[src/rtl/unified_mem_arbiter.sv]
// Shares one single-ported unified memory between instruction fetch and
// load/store. Data requests win by default; a pending fetch is forced through
// after STARVE_MAX consecutive data wins. Each access is sequenced through a
// fixed-latency IDLE -> ISSUE -> WAIT -> DONE walk. All outputs are registered.
module unified_mem_arbiter #(
    parameter int MEM_LAT    = 1,   // cycles from mem_en to valid mem_rdata, 1..15
    parameter int STARVE_MAX = 4    // data wins over a pending fetch before fetch is forced, 1..15
) (
    input  logic        clk,
    input  logic        rst,
    input  logic        if_req,
    input  logic [31:0] if_addr,
    input  logic        if_flush,
    output logic [31:0] if_rdata,
    output logic        if_valid,
    input  logic        d_req,
    input  logic        d_we,
    input  logic [1:0]  d_size,
    input  logic [31:0] d_addr,
    input  logic [31:0] d_wdata,
    output logic [31:0] d_rdata,
    output logic        d_valid,
    output logic        mem_en,
    output logic        mem_we,
    output logic [1:0]  mem_size,
    output logic [31:0] mem_addr,
    output logic [31:0] mem_wdata,
    input  logic [31:0] mem_rdata,
    output logic        busy
);

    typedef enum logic [1:0] {
        IDLE  = 2'd0,
        ISSUE = 2'd1,
        WAIT  = 2'd2,
        DONE  = 2'd3
    } state_t;

    localparam logic       GRANT_FETCH = 1'b0;
    localparam logic       GRANT_DATA  = 1'b1;
    localparam logic [3:0] LAT_LOAD    = 4'(MEM_LAT - 1);
    localparam logic [3:0] STARVE_LIM  = 4'(STARVE_MAX);

    state_t      state_reg, state_next;
    logic        grant_reg, grant_next;
    logic [3:0]  starve_cnt_reg, starve_cnt_next;
    logic [3:0]  lat_cnt_reg, lat_cnt_next;
    logic        flush_pend_reg, flush_pend_next;
    logic        mem_en_reg, mem_en_next;
    logic        mem_we_reg, mem_we_next;
    logic [1:0]  mem_size_reg, mem_size_next;
    logic [31:0] mem_addr_reg, mem_addr_next;
    logic [31:0] mem_wdata_reg, mem_wdata_next;
    logic [31:0] if_rdata_reg, if_rdata_next;
    logic [31:0] d_rdata_reg, d_rdata_next;
    logic        if_valid_reg, if_valid_next;
    logic        d_valid_reg, d_valid_next;
    logic        busy_reg, busy_next;

    // Arbitration: data wins unless the fetch has been starved to the limit.
    // A forced fetch that is flushed in the same cycle leaves nobody granted.
    logic data_win;
    logic fetch_win;
    assign data_win  = d_req && !(if_req && (starve_cnt_reg == STARVE_LIM));
    assign fetch_win = !data_win && if_req && !if_flush;

    // State and output registers with synchronous reset.
    always_ff @(posedge clk) begin
        if (rst) begin
            state_reg      <= IDLE;
            grant_reg      <= GRANT_FETCH;
            starve_cnt_reg <= '0;
            lat_cnt_reg    <= '0;
            flush_pend_reg <= 1'b0;
            mem_en_reg     <= 1'b0;
            mem_we_reg     <= 1'b0;
            mem_size_reg   <= '0;
            mem_addr_reg   <= '0;
            mem_wdata_reg  <= '0;
            if_rdata_reg   <= '0;
            d_rdata_reg    <= '0;
            if_valid_reg   <= 1'b0;
            d_valid_reg    <= 1'b0;
            busy_reg       <= 1'b0;
        end else begin
            state_reg      <= state_next;
            grant_reg      <= grant_next;
            starve_cnt_reg <= starve_cnt_next;
            lat_cnt_reg    <= lat_cnt_next;
            flush_pend_reg <= flush_pend_next;
            mem_en_reg     <= mem_en_next;
            mem_we_reg     <= mem_we_next;
            mem_size_reg   <= mem_size_next;
            mem_addr_reg   <= mem_addr_next;
            mem_wdata_reg  <= mem_wdata_next;
            if_rdata_reg   <= if_rdata_next;
            d_rdata_reg    <= d_rdata_next;
            if_valid_reg   <= if_valid_next;
            d_valid_reg    <= d_valid_next;
            busy_reg       <= busy_next;
        end
    end

    // Next-state and next-output logic. Outputs are computed one cycle ahead
    // so that each registered output is correct in the state it belongs to.
    always_comb begin
        state_next      = state_reg;
        grant_next      = grant_reg;
        starve_cnt_next = starve_cnt_reg;
        lat_cnt_next    = lat_cnt_reg;
        flush_pend_next = flush_pend_reg;
        mem_en_next     = 1'b0;
        mem_we_next     = mem_we_reg;
        mem_size_next   = mem_size_reg;
        mem_addr_next   = mem_addr_reg;
        mem_wdata_next  = mem_wdata_reg;
        if_rdata_next   = if_rdata_reg;
        d_rdata_next    = d_rdata_reg;
        if_valid_next   = 1'b0;
        d_valid_next    = 1'b0;

        case (state_reg)
            IDLE: begin
                flush_pend_next = 1'b0;
                if (data_win) begin
                    grant_next     = GRANT_DATA;
                    mem_en_next    = 1'b1;
                    mem_we_next    = d_we;
                    mem_size_next  = d_size;
                    mem_addr_next  = d_addr;
                    mem_wdata_next = d_wdata;
                    state_next     = ISSUE;
                    if (if_req && (starve_cnt_reg < STARVE_LIM)) begin
                        starve_cnt_next = starve_cnt_reg + 4'd1;
                    end
                end else if (fetch_win) begin
                    grant_next      = GRANT_FETCH;
                    mem_en_next     = 1'b1;
                    mem_we_next     = 1'b0;
                    mem_size_next   = 2'b00;
                    mem_addr_next   = if_addr;
                    mem_wdata_next  = '0;
                    starve_cnt_next = '0;
                    state_next      = ISSUE;
                end
            end
            ISSUE: begin
                if (grant_reg == GRANT_FETCH && if_flush) begin
                    flush_pend_next = 1'b1;
                end
                lat_cnt_next = LAT_LOAD;
                state_next   = WAIT;
            end
            WAIT: begin
                if (grant_reg == GRANT_FETCH && if_flush) begin
                    flush_pend_next = 1'b1;
                end
                if (lat_cnt_reg == 4'd0) begin
                    state_next = DONE;
                    if (grant_reg == GRANT_DATA) begin
                        d_rdata_next = mem_we_reg ? 32'h0 : mem_rdata;
                        d_valid_next = 1'b1;
                    end else begin
                        // A flush arriving in this last WAIT cycle must also
                        // suppress the pulse, since if_valid is registered.
                        if_rdata_next = mem_rdata;
                        if_valid_next = !(flush_pend_reg || if_flush);
                    end
                end else begin
                    lat_cnt_next = lat_cnt_reg - 4'd1;
                end
            end
            DONE: begin
                flush_pend_next = 1'b0;
                state_next      = IDLE;
            end
            default: begin
                state_next = IDLE;
            end
        endcase

        busy_next = (state_next != IDLE);
    end

    assign if_rdata  = if_rdata_reg;
    assign if_valid  = if_valid_reg;
    assign d_rdata   = d_rdata_reg;
    assign d_valid   = d_valid_reg;
    assign mem_en    = mem_en_reg;
    assign mem_we    = mem_we_reg;
    assign mem_size  = mem_size_reg;
    assign mem_addr  = mem_addr_reg;
    assign mem_wdata = mem_wdata_reg;
    assign busy      = busy_reg;

endmodule

[config.mk]
export PLATFORM = asap7
export DESIGN_NAME = unified_mem_arbiter
export DESIGN_NICKNAME = d
export VERILOG_FILES = /design/src/rtl/unified_mem_arbiter.sv
export SDC_FILE = /design/constraint.sdc
export NUM_CORES = 1
export LEC_CHECK = 0
export ABC_AREA = 1
export BUFFER_PORTS_ARGS = -buffer_cell BUFx3_ASAP7_75t_R
export CAP_MARGIN = 15
export CORE_MARGIN = 0.75
export CORE_UTILIZATION = 45
export CORNER = WC
export CTS_BUF_LIST = BUFx2_ASAP7_75t_R
export CTS_CLUSTER_DIAMETER = 10
export DETAILED_ROUTE_END_ITERATION = 16
export GPL_TIMING_DRIVEN = 0
export PLACE_DENSITY = 0.72
export SKIP_CTS_REPAIR_TIMING = 1
export SYNTH_ARGS = -nofsm -noshare
export SYNTH_HDL_FRONTEND = slang
export SYNTH_SLANG_ARGS = --single-unit
[constraint.sdc]
# times in ps, capacitances in fF
create_clock -name clk -period 510 [get_ports clk]
set_input_delay 25.5 -clock clk [delete_from_list [all_inputs] [get_ports clk]]
set_output_delay 25.5 -clock clk [all_outputs]
set_load 2 [all_outputs]
Word-level counts from Yosys, hierarchy flattened:

Cells that the tools add are included.

* input bits: 136
* logic and storage cells: 79
* register bits after elaboration: 147
* output and inout port bits: 135

* magnitude comparators: 1
* bitwise operators: 4
* eq/ne operators: 7
* reductions and logical operators: 26
* add/sub/neg operators: 2
* multiplexer cells: 24

Operators by type and width (count)
* 32-bit two-way mux: 5
* 4-bit two-way mux: 4
* 2-bit two-way mux: 5
* 3-bit AND reduction: 3
* 2-bit case mux with 4 select lines: 1
* 4-bit case mux with 2 select lines: 1
* 1-bit two-way mux: 7
* 1-bit logical AND: 6
* 2-bit nonzero test: 3
* 2-bit OR reduction: 3
* 4-bit by 1-bit adder with 4-bit output (second input constant): 1
* 2-bit == test (second input constant): 2
* 4-bit by 3-bit == test with 1-bit output (second input constant): 1
* 1-bit logical NOT: 4
* 4-bit logical NOT: 1
* 4-bit by 3-bit < comparator with 1-bit output (second input constant): 1
* 2-bit by 1-bit inequality test with 1-bit output (second input constant): 2
* 1-bit inverter: 4
* 2-bit AND reduction: 2
* 4-bit OR reduction: 1
* 4-bit by 1-bit subtractor with 4-bit output (second input constant): 1
* 3-bit OR reduction: 1
* 2-bit by 1-bit == test with 1-bit output (second input constant): 1
* 2-bit logical NOT: 1
* other kinds (3): 3

Logic depth before layout (Yosys ltp):

Gate-level depths: netlist (run 1).

* depth in word-level cells: 11
* gate-level depth with buffers: 9
* gate-level depth less buffers: 7

Least setup slack after synthesis (run 1):

Ideal clock, no wire load.

* path kind: register -> register
* start point: reg lat_cnt_reg[0]
* end point: reg if_rdata_reg[0], in the netlist if_rdata[0]
* setup slack: 138.5 ps
* cell stages (with the launch flop): 9
* data required time: 480.0 ps
* path buffers: 2
* setup time: 30.0 ps
* clock period less this slack: 371.5 ps
* arrival: 341.5 ps
* path through: DFFHQNx1 NAND2x2 NOR2x2 AND3x4 NAND2x1 BUFx6f BUFx6f OAI21x1 NOR2x1

* cells in the longest elaborated chain, start to end: 2

RTL lines
* start: declaration: line 47 `logic [3:0] lat_cnt_reg, lat_cnt_next;`
* start signal: assignment: line 89 `lat_cnt_reg <= lat_cnt_next;`
* 4-bit logical NOT: line 158 `if (lat_cnt_reg == 4'd0) begin`
* 3-bit AND reduction (no source line)
* end signal: assignment: line 96 `if_rdata_reg <= if_rdata_next;`
* end: declaration: line 54 `logic [31:0] if_rdata_reg, if_rdata_next;`

Every way passes these cells.
A chain may end at the register's enable or synchronous reset.

Worst setup path after layout (run 1):

* start point: reg starve_cnt_reg[3]
* end point: reg mem_addr_reg[11], in the netlist mem_addr[11]

* cells in the longest elaborated chain, start to end: 9
* elaborated cells on any way between the ends: 10
* classes of those cells: 1 x eq/ne; 1 x mux; 8 x reduce/logical

RTL lines
* start: declaration: line 46 `logic [3:0] starve_cnt_reg, starve_cnt_next;`
* start signal: assignment: line 88 `starve_cnt_reg <= starve_cnt_next;`
* 4-bit by 3-bit == test with 1-bit output (*): line 64 `assign data_win = d_req && !(if_req && (starve_cnt_reg == STARVE_LIM));`
* 1-bit logical AND (*): line 64
* 1-bit logical NOT (*): line 64
* 1-bit logical AND (*): line 64
* 1-bit logical NOT: line 65 `assign fetch_win = !data_win && if_req && !if_flush;`
* 1-bit logical AND (2 in series): line 65
* 2-bit nonzero test (no source line)
* 2-bit AND reduction (no source line)
* end signal: assignment: line 94 `mem_addr_reg <= mem_addr_next;`
* end: declaration: line 52 `logic [31:0] mem_addr_reg, mem_addr_next;`

Mark *: on every way between the ends. The rest lies on a longest branch, timed or not.

==> metrics.yaml, run 1 <==
status: "finished, violations left"
violations: "hold timing"
port_buffers: 270
start_util_pct: 45.89
ys.flop_type: "DFFHQNx1"
drive_gt1_share_pct: 46.92
grt_max_degree: 17
grt_overflow: 0
clkPwrFrac_pct: 19.0
crit_path_start_kind: "flip-flop"
syn_inst: 936
drt-wirelength-per-cell_um: 1.560
drtIter0Drc: 76
rsz0062_at_grt: "false"
clock_sinks: 147
finalWorstPathRequiredPeriod_ps: 471.2
wl_um: 2535
drtPass1Iterations: 4
dr.max_layer_used: "M5"
switching_share_pct: 33.46
p_leak_uw: 2.203
holdCritStartpoint: "d_size[0]"
ir_drop_v: 0.001801
fin_area_um2: 159.5
clk_pin_slew_ps: 60
dr_wl_m4_um: 273
worst_slew_pin_slew_ps: 131.0
die_area_um2: 294.1
synth_top_area_share_pct: 38.89
setup_tns_ps: 0
finalHoldViolations: 44
hp-class: "input port to flip-flop"
crit_start: "starve_cnt_reg[3]"
wl_m3_um: 1219
syn2layout_area_growth_pct: 44.77
place.gp.congestion: 0.5545
cp_data_arrival_time_ps: 582
powerDensity_mw_per_mm2: 4673
die_w_um: 17.15
io_pins: 271
hold_ws_ps: -64.17
ant_nets: 0
rows: 57
synth_largest_area_cell: "DFFHQNx1"
nNetsFinal: 1635
ys_warn_count: 1
crit_path_max_fanout: 10
drc: 0
place_area_um2: 137.2
yosysMostFrequentCell: "INVx1"
worst_setup_path_end_kind: "flip-flop"
wirelength_m2_um: 942
synth_top_cells_by_area: "DFFHQNx1, NAND2x1, NOR2x1"
ys_types: 25
cts_tree: "done"
insertion_delay_ps: 127
cp.required_ps: 621
grt_usage_pct: 9.336
period_share_pct: 92.40
cap_violations: 0
synth_nets: 1072
core_area_um2: 240.2
syn_avg_cell_area_um2: 0.1177
cts-root-buf: "BUFx2"
numCtsBuffers: 17
combPwrFrac_pct: 37.6
drt-vias-per-instance: 5.578
via_count: 9065
relSlewSlack_pct: 59.07
p_seq_share_pct: 43.4
fillCellCount: 1275
r2r-start: "starve_cnt_reg[3]"
async_flop_share_pct: 0
fp.dieH_um: 17.15
switching_power_uw: 249.5
netlist_area_um2: 110.2
grt_pass1_wl_um: 3607
synth_commonest_cells: "INVx1, NAND2x1, DFFHQNx1"
synth-seq-area-share_pct: 38.89
htree_levels: 4
clockBufferDepth: 2
grt_pass1_vias: 7756
max_freq_mhz: 2122
dp_hpwl_um: 1784
fin_worst_skew_ps: 10.32
drv_slew: 0
ys_ff_latch: 147
worstSetupPathType: "flip-flop to flip-flop"
setup_viol: 0
n_antenna_cell: 0
p_int_uw: 493.9
## area by class of cell
cell class	count	area [um^2]	share of cell area, %
flip-flops and latches	147	42.87	26.87
repair buffers	544	43.59	27.32
clock buffers	19	1.385	0.8681
plain buffers	52	5.745	3.600
clock inverters	12	1.035	0.6488
inverters	186	8.165	5.117
well taps	114	3.324	2.084
multi-input cells	551	53.44	33.49
## cells in the final DEF, fill, tap and decap left out
master	n
AOI211x1	1
NAND2x1	169
OA21x2	2
NOR2x2	3
BUFx6f	14
OAI21x1	71
NAND3x1	3
DFFHQNx1	147
INVx2	1
BUFx2	316
XOR2x2	1
AO21x1	37
AOI21x1	76
BUFx12f	3
BUFx3	275
INVx5	4
NAND2x2	3
AND2x2	70
BUFx4f	6
OR3x1	6
NOR2x1	106
BUFx4	1
AND3x4	1
AND3x1	1
INVx4	1
INVx1	185
INVx3	6
XNOR2x2	1
INVx6	1
## per-stage QoR
step / utilization (%) / power [uW] / setup WS, ps / std cells / hold WS, ps
detailed placement: 57.11 / 576.6 / 109.4 / 1320 / 64.15
global route: 66.43 / 773.4 / 16.23 / 1625 / -78.15
global placement: 57.11 / 575.9 / 113.1 / 1320 / 63.92
CTS: 58.11 / 709.6 / 95.11 / 1351 / -89.08
finish: 66.43 / 745.6 / 38.76 / 1625 / -64.17
floorplan: - / 500.4 / 138.5 / 936 / 36.22
## path summary, 6_finish.rpt
kind	slack (ps)	end	cells after the start
worst max-delay path	39	mem_addr[11]	11
worst min register to register	96	mem_addr[9]	2
worst max register to register	39	mem_addr[11]	11
worst min-delay path	-64	mem_size[0]	4
## power by group through the flow
stage / Sequential, uW / Clock [uW] / Combinational [uW]
floorplan: 334 / 0 / 167
global placement: 335 / 0 / 241
detailed placement: 335 / 0 / 241
CTS: 324 / 144 / 242
global route: 326 / 152 / 296
finish: 324 / 142 / 280
## per-layer routing
| layer | track usage [%] | vias up |
|---|---|---|
| M4 | 5.369 | 145 |
| M5 | 3.111 | 0 |
| M1 | - | 3905 |
| M2 | 20.29 | 4540 |
| M7 | 0 | - |
| M6 | 0 | 0 |
| M3 | 17.29 | 475 |
## critical path, stage by stage (launching register included)
cell and delay [ps]:
DFFHQNx1 117, NAND2x2 42, NOR2x1 25, AOI21x1 35
BUFx2 73, NAND2x1 29, OAI21x1 15, BUFx2 32
NOR2x1 12, BUFx2 31, NOR2x1 15, BUFx2 26
## cells by family after synthesis
| family | count (synthesis) | share of synthesized area [%] |
|---|---|---|
| AO/OA/AOI/OAI | 187 | 18.84 |
| buffers and inverters | 238 | 12.62 |
| flip-flops | 147 | 38.89 |
| AND/OR/NAND/NOR | 362 | 29.36 |
| XOR/XNOR | 2 | 0.2910 |
No activity file was read; power rests on OpenSTA's default activity.
==> run 2, diff against run 1 <==
--- a/config.mk
+++ b/config.mk
@@ -14,7 +14,9 @@
 export CTS_BUF_LIST = BUFx2_ASAP7_75t_R
 export CTS_CLUSTER_DIAMETER = 10
 export DETAILED_ROUTE_END_ITERATION = 16
+export GPL_ROUTABILITY_DRIVEN = 0
 export GPL_TIMING_DRIVEN = 0
+export MAX_ROUTING_LAYER = M5
 export PLACE_DENSITY = 0.72
 export SKIP_CTS_REPAIR_TIMING = 1
 export SYNTH_ARGS = -nofsm -noshare
==> metrics.yaml, run 2 (synthesis gave the netlist of run 1 again) <==
drtIter0Drc: 57  # -25%
setup_ws_ps: 40.32  # +1.561 ps
port_buffers: 270  # unchanged
via_count: 9001  # -0.71%
dp_hpwl_um: 1784  # unchanged
setup_tns_ps: 0  # unchanged
ant_nets: 0  # unchanged
n_antenna_cell: 0  # unchanged
cts_tree: "done"
finalHoldViolations: 44  # unchanged
grt_pass1_wl_um: 3608  # about the same
clk_pin_slew_ps: 69  # +9 ps
die_w_um: 17.15  # unchanged
start_util_pct: 45.89  # unchanged
insertion_delay_ps: 128  # about the same
syn2layout_area_growth_pct: 44.77  # unchanged
crit_path_max_fanout: 10  # unchanged
grt_overflow: 0  # unchanged
powerDensity_mw_per_mm2: 4674  # about the same
htree_levels: 4  # unchanged
io_pins: 271  # unchanged
worstSetupPathType: "flip-flop to flip-flop"
cap_violations: 0  # unchanged
worst_setup_path_end_kind: "flip-flop"
hp-class: "input port to flip-flop"
dp_cells: 1320  # unchanged
crit_path_start_kind: "flip-flop"
drt-vias-per-instance: 5.539  # -0.71%
ir_drop_v: 0.001806  # +0.31%
core_area_um2: 240.2  # unchanged
cts-root-buf: "BUFx2"
clockBufferDepth: 2  # unchanged
grt_usage_pct: 12.14  # +2.8 points
rsz0062_at_grt: "false"
status: "finished, violations left"
clock_sinks: 147  # unchanged
drive_gt1_share_pct: 46.92  # unchanged
finalWorstPathRequiredPeriod_ps: 469.7  # -1.561 ps
period_share_pct: 92.09  # -0.31 points
fp.dieH_um: 17.15  # unchanged
max_freq_mhz: 2129  # +0.33%
numCtsBuffers: 17  # unchanged
wl_um: 2533  # about the same
drtPass1Iterations: 4  # unchanged
nNetsFinal: 1635  # unchanged
rows: 57  # unchanged
grt_max_degree: 17  # unchanged
final_common_cell: "BUFx2"
hold_ws_ps: -65.26  # -1.090 ps
violations: "hold timing"
die_area_um2: 294.1  # unchanged
drc: 0  # unchanged
final_cell_mix: "BUFx2, BUFx3, INVx1"
grt_pass1_vias: 7743  # -0.17%
pre_cts_ws_ps: 109.4  # -0.07800 ps
drt-wirelength-per-cell_um: 1.559  # about the same
fin_worst_skew_ps: 10.62  # +0.2956 ps
cp_data_arrival_time_ps: 582  # about the same
relSlewSlack_pct: 59.37  # +0.30 points
setup_viol: 0  # unchanged
final_cells: 1625  # unchanged
drv_slew: 0  # unchanged
p_leak_uw: 2.203  # unchanged
worst_slew_pin_slew_ps: 130.0  # -0.9650 ps
cp.required_ps: 622  # about the same
run 2: cell counts in the layout (fill, tap and decap cells not counted):
No cell type changed its count.
run 2: metal layers:
layer	vias up	global-route usage, %	wire [um]
M1	3905	-	-
M2	4470	20.34	958
M3	477	17.20	1207
M4	149	5.264	259
M5	0	3.274	108
M6	0	-	0
M7	-	-	0
run 2: path summary, 6_finish.rpt:
path	start	endpoint	slack, ps	depth (start not counted)
max	starve_cnt_reg[3]	mem_addr[11]	40	11
min	if_addr[15]	mem_addr[15]	-65	5
max reg2reg	starve_cnt_reg[3]	mem_addr[11]	40	11
min reg2reg	mem_addr[9]	mem_addr[9]	96	2
run 2: layout make-up:
class	count	area, um^2
clock buffer	19	1.385
fill	1275	80.63
inverter	186	8.165
clock inverter	12	1.035
sequential	147	42.87
buffer	52	5.745
tap	114	3.324
multi-input combinational	551	53.44
timing repair buffer	544	43.59
run 2: power breakdown:
part / internal (uW) / switching (uW)
Clock: 39.7 / 102
Combinational: 143 / 136
Sequential: 311 / 12.1
run 2: stage by stage:
stage                     area [um^2]  util (%)  total power, uW
after floorplan                 110.2         -            500.4
after global placement          137.2     57.11            575.9
after detailed placement        137.2     57.11            576.6
after CTS                       139.6     58.11            709.6
after global routing            159.5     66.43            773.5
final                           159.5     66.43            745.8
run 2: worst max-delay path, stage by stage (launching register included):
cell      delay, ps
DFFHQNx1        117
NAND2x2          42
NOR2x1           25
AOI21x1          35
BUFx2            73
NAND2x1          29
OAI21x1          15
BUFx2            31
NOR2x1           12
BUFx2            31
NOR2x1           15
BUFx2            26
==> run 3, diff against run 2 <==
--- a/config.mk
+++ b/config.mk
@@ -8,8 +8,10 @@
 export ABC_AREA = 1
 export BUFFER_PORTS_ARGS = -buffer_cell BUFx3_ASAP7_75t_R
 export CAP_MARGIN = 15
+export CELL_PAD_IN_SITES_DETAIL_PLACEMENT = 0
+export CELL_PAD_IN_SITES_GLOBAL_PLACEMENT = 1
 export CORE_MARGIN = 0.75
-export CORE_UTILIZATION = 45
+export CORE_UTILIZATION = 40
 export CORNER = WC
 export CTS_BUF_LIST = BUFx2_ASAP7_75t_R
 export CTS_CLUSTER_DIAMETER = 10
@@ -17,7 +19,7 @@
 export GPL_ROUTABILITY_DRIVEN = 0
 export GPL_TIMING_DRIVEN = 0
 export MAX_ROUTING_LAYER = M5
-export PLACE_DENSITY = 0.72
+export PLACE_DENSITY_LB_ADDON = 0.1
 export SKIP_CTS_REPAIR_TIMING = 1
 export SYNTH_ARGS = -nofsm -noshare
 export SYNTH_HDL_FRONTEND = slang
==> metrics.yaml, run 3 (synthesis gave the netlist of run 1 again) <==
status: "finished, violations left"
violations: "hold timing"
drc: 0  # unchanged
max_freq_mhz: 2077  # -2.5%
setup_tns_ps: 0  # unchanged
crit_path_top_delay_cell: "DFFHQNx1"
period_share_pct: 94.41  # +2.3 points
via_count: 8874  # -1.4%
dr_wl_m4_um: 199  # -23%
insertion_delay_ps: 129  # about the same
cts-root-buf: "BUFx2"
dp_hpwl_um: 1789  # +0.26%
setup_viol: 0  # unchanged
cts_tree: "done"
fin_area_um2: 160.9  # +0.85%
dr.max_layer_used: "M5"
port_buffers: 270  # unchanged
grt_usage_pct: 11.29  # -0.85 points
grt_overflow: 0  # unchanged
cp_cell_sequence: "NAND2x2 > NOR2x1 > AOI21x1 > BUFx6f > BUFx4f > NAND2x1 > OAI21x1 > BUFx2 > NOR2x1 > BUFx2 > NOR2x1 > BUFx2"
hp-class: "input port to flip-flop"
worst_setup_path_end_kind: "flip-flop"
die_w_um: 18.10  # +5.5%
p_leak_uw: 2.211  # +0.36%
ant_nets: 0  # unchanged
grt_pass1_wl_um: 3637  # +0.80%
rsz0062_at_grt: "false"
crit_path_start_kind: "flip-flop"
core_area_um2: 273.0  # +14%
syn2layout_area_growth_pct: 46.00
powerDensity_mw_per_mm2: 4728  # +1.2%
drtPass1Iterations: 4  # unchanged
worstSetupPathType: "flip-flop to flip-flop"
cp.buffers_inverters: 5  # +1
clk_pin_slew_ps: 83  # +14 ps
drt-vias-per-instance: 5.431  # -2.0%
numCtsBuffers: 17  # unchanged
place_area_um2: 137.4  # +0.17%
grt_max_degree: 17  # unchanged
grt_pass1_vias: 7747  # +0.052%
relSlewSlack_pct: 62.37  # +3.0 points
clockBufferDepth: 2  # unchanged
drv_slew: 0  # unchanged
final_cell_mix: "BUFx2, BUFx3, INVx1"
clock_sinks: 147  # unchanged
wl_um: 2499  # -1.3%
die_area_um2: 327.5  # +11%
crit_family: "buffers and inverters"
fp.dieH_um: 18.10  # +5.5%
htree_levels: 4  # unchanged
final_common_cell: "BUFx2"
cp.required_ps: 626  # +4 ps
nNetsFinal: 1635  # unchanged
finalHoldViolations: 57  # +30%
drt-wirelength-per-cell_um: 1.529  # -1.9%
finalWorstPathRequiredPeriod_ps: 481.5  # +11.80 ps
io_pins: 271  # unchanged
crit_path_max_fanout: 10  # unchanged
wirelength_m2_um: 989  # +3.2%
cap_violations: 0  # unchanged
max_stage_delay_ps: 116  # about the same
rows: 61  # +7.0%
hold_ws_ps: -70.63  # -5.371 ps
start_util_pct: 40.36  # -5.5 points
drtIter0Drc: 67  # +18%
ir_drop_v: 0.002479  # +37%
n_antenna_cell: 0  # unchanged
fin_worst_skew_ps: 12.61  # +1.989 ps
wl_m3_um: 1178  # -2.4%
cp_data_arrival_time_ps: 597  # +15 ps
drive_gt1_share_pct: 46.96  # about the same
worst_slew_pin_slew_ps: 120.4  # -9.593 ps
-- run 3: cell types whose count changed in the layout (fill, tap and decap cells not counted) --
cell          change
BUFx2             -2
CKINVDCx5p33      +2
CKINVDCx8         +2
INVx2             +1
INVx3             -5
INVx4             +3
INVx5             -2
INVx6             +2
-- run 3: report_power, final --
group	leakage [uW]	switching, uW	internal, uW	total (uW)
sequential	0.390	11.8	312	324
combinational	1.78	135	143	280
clock	0.0425	114	43.1	157
total	2.21	261	498	761
-- run 3: path summary, 6_finish.rpt --
path	from	to	slack, ps	depth (start not counted)
min reg2reg	mem_addr[10]	mem_addr[10]	96	2
max	starve_cnt_reg[3]	mem_addr[26]	29	12
min	if_addr[28]	mem_addr[28]	-71	5
max reg2reg	starve_cnt_reg[3]	mem_addr[26]	29	12
-- run 3: layout make-up --
| cell class | instances | area (um^2) |
|---|---|---|
| buffer | 52 | 5.745 |
| clock buffer | 17 | 1.239 |
| clock inverter | 15 | 2.304 |
| fill | 1567 | 112.1 |
| inverter | 186 | 8.165 |
| multi-input combinational | 551 | 53.44 |
| sequential | 147 | 42.87 |
| tap | 122 | 3.558 |
| timing repair buffer | 544 | 43.59 |
-- run 3: routing by layer --
metal / up-vias / track usage, %
M6: 0 / -
M4: 147 / 3.599
M1: 3908 / -
M5: 0 / 3.666
M3: 400 / 15.83
M2: 4419 / 19.71
M7: - / -
-- run 3: stage by stage --
step           std cells  hold WS [ps]  worst slack, ps  utilization, %  power, uW
3_3_place_gp        1328         64.30            105.1           50.32      577.6
4_1_cts             1360        -97.80            90.99           51.62      727.5
5_1_grt             1634        -79.42            18.08           58.93      791.0
6_report            1634        -70.63            28.52           58.93      760.8
2_1_floorplan        936         36.22            138.5               -      500.4
3_5_place_dp        1328         64.23            105.6           50.32      577.5
-- run 3: tightest hold or removal path, cell delays in order --
cell     delay (ps)
BUFx3            21
INVx1            12
OAI21x1          13
NOR2x1           14
NOR2x1           15
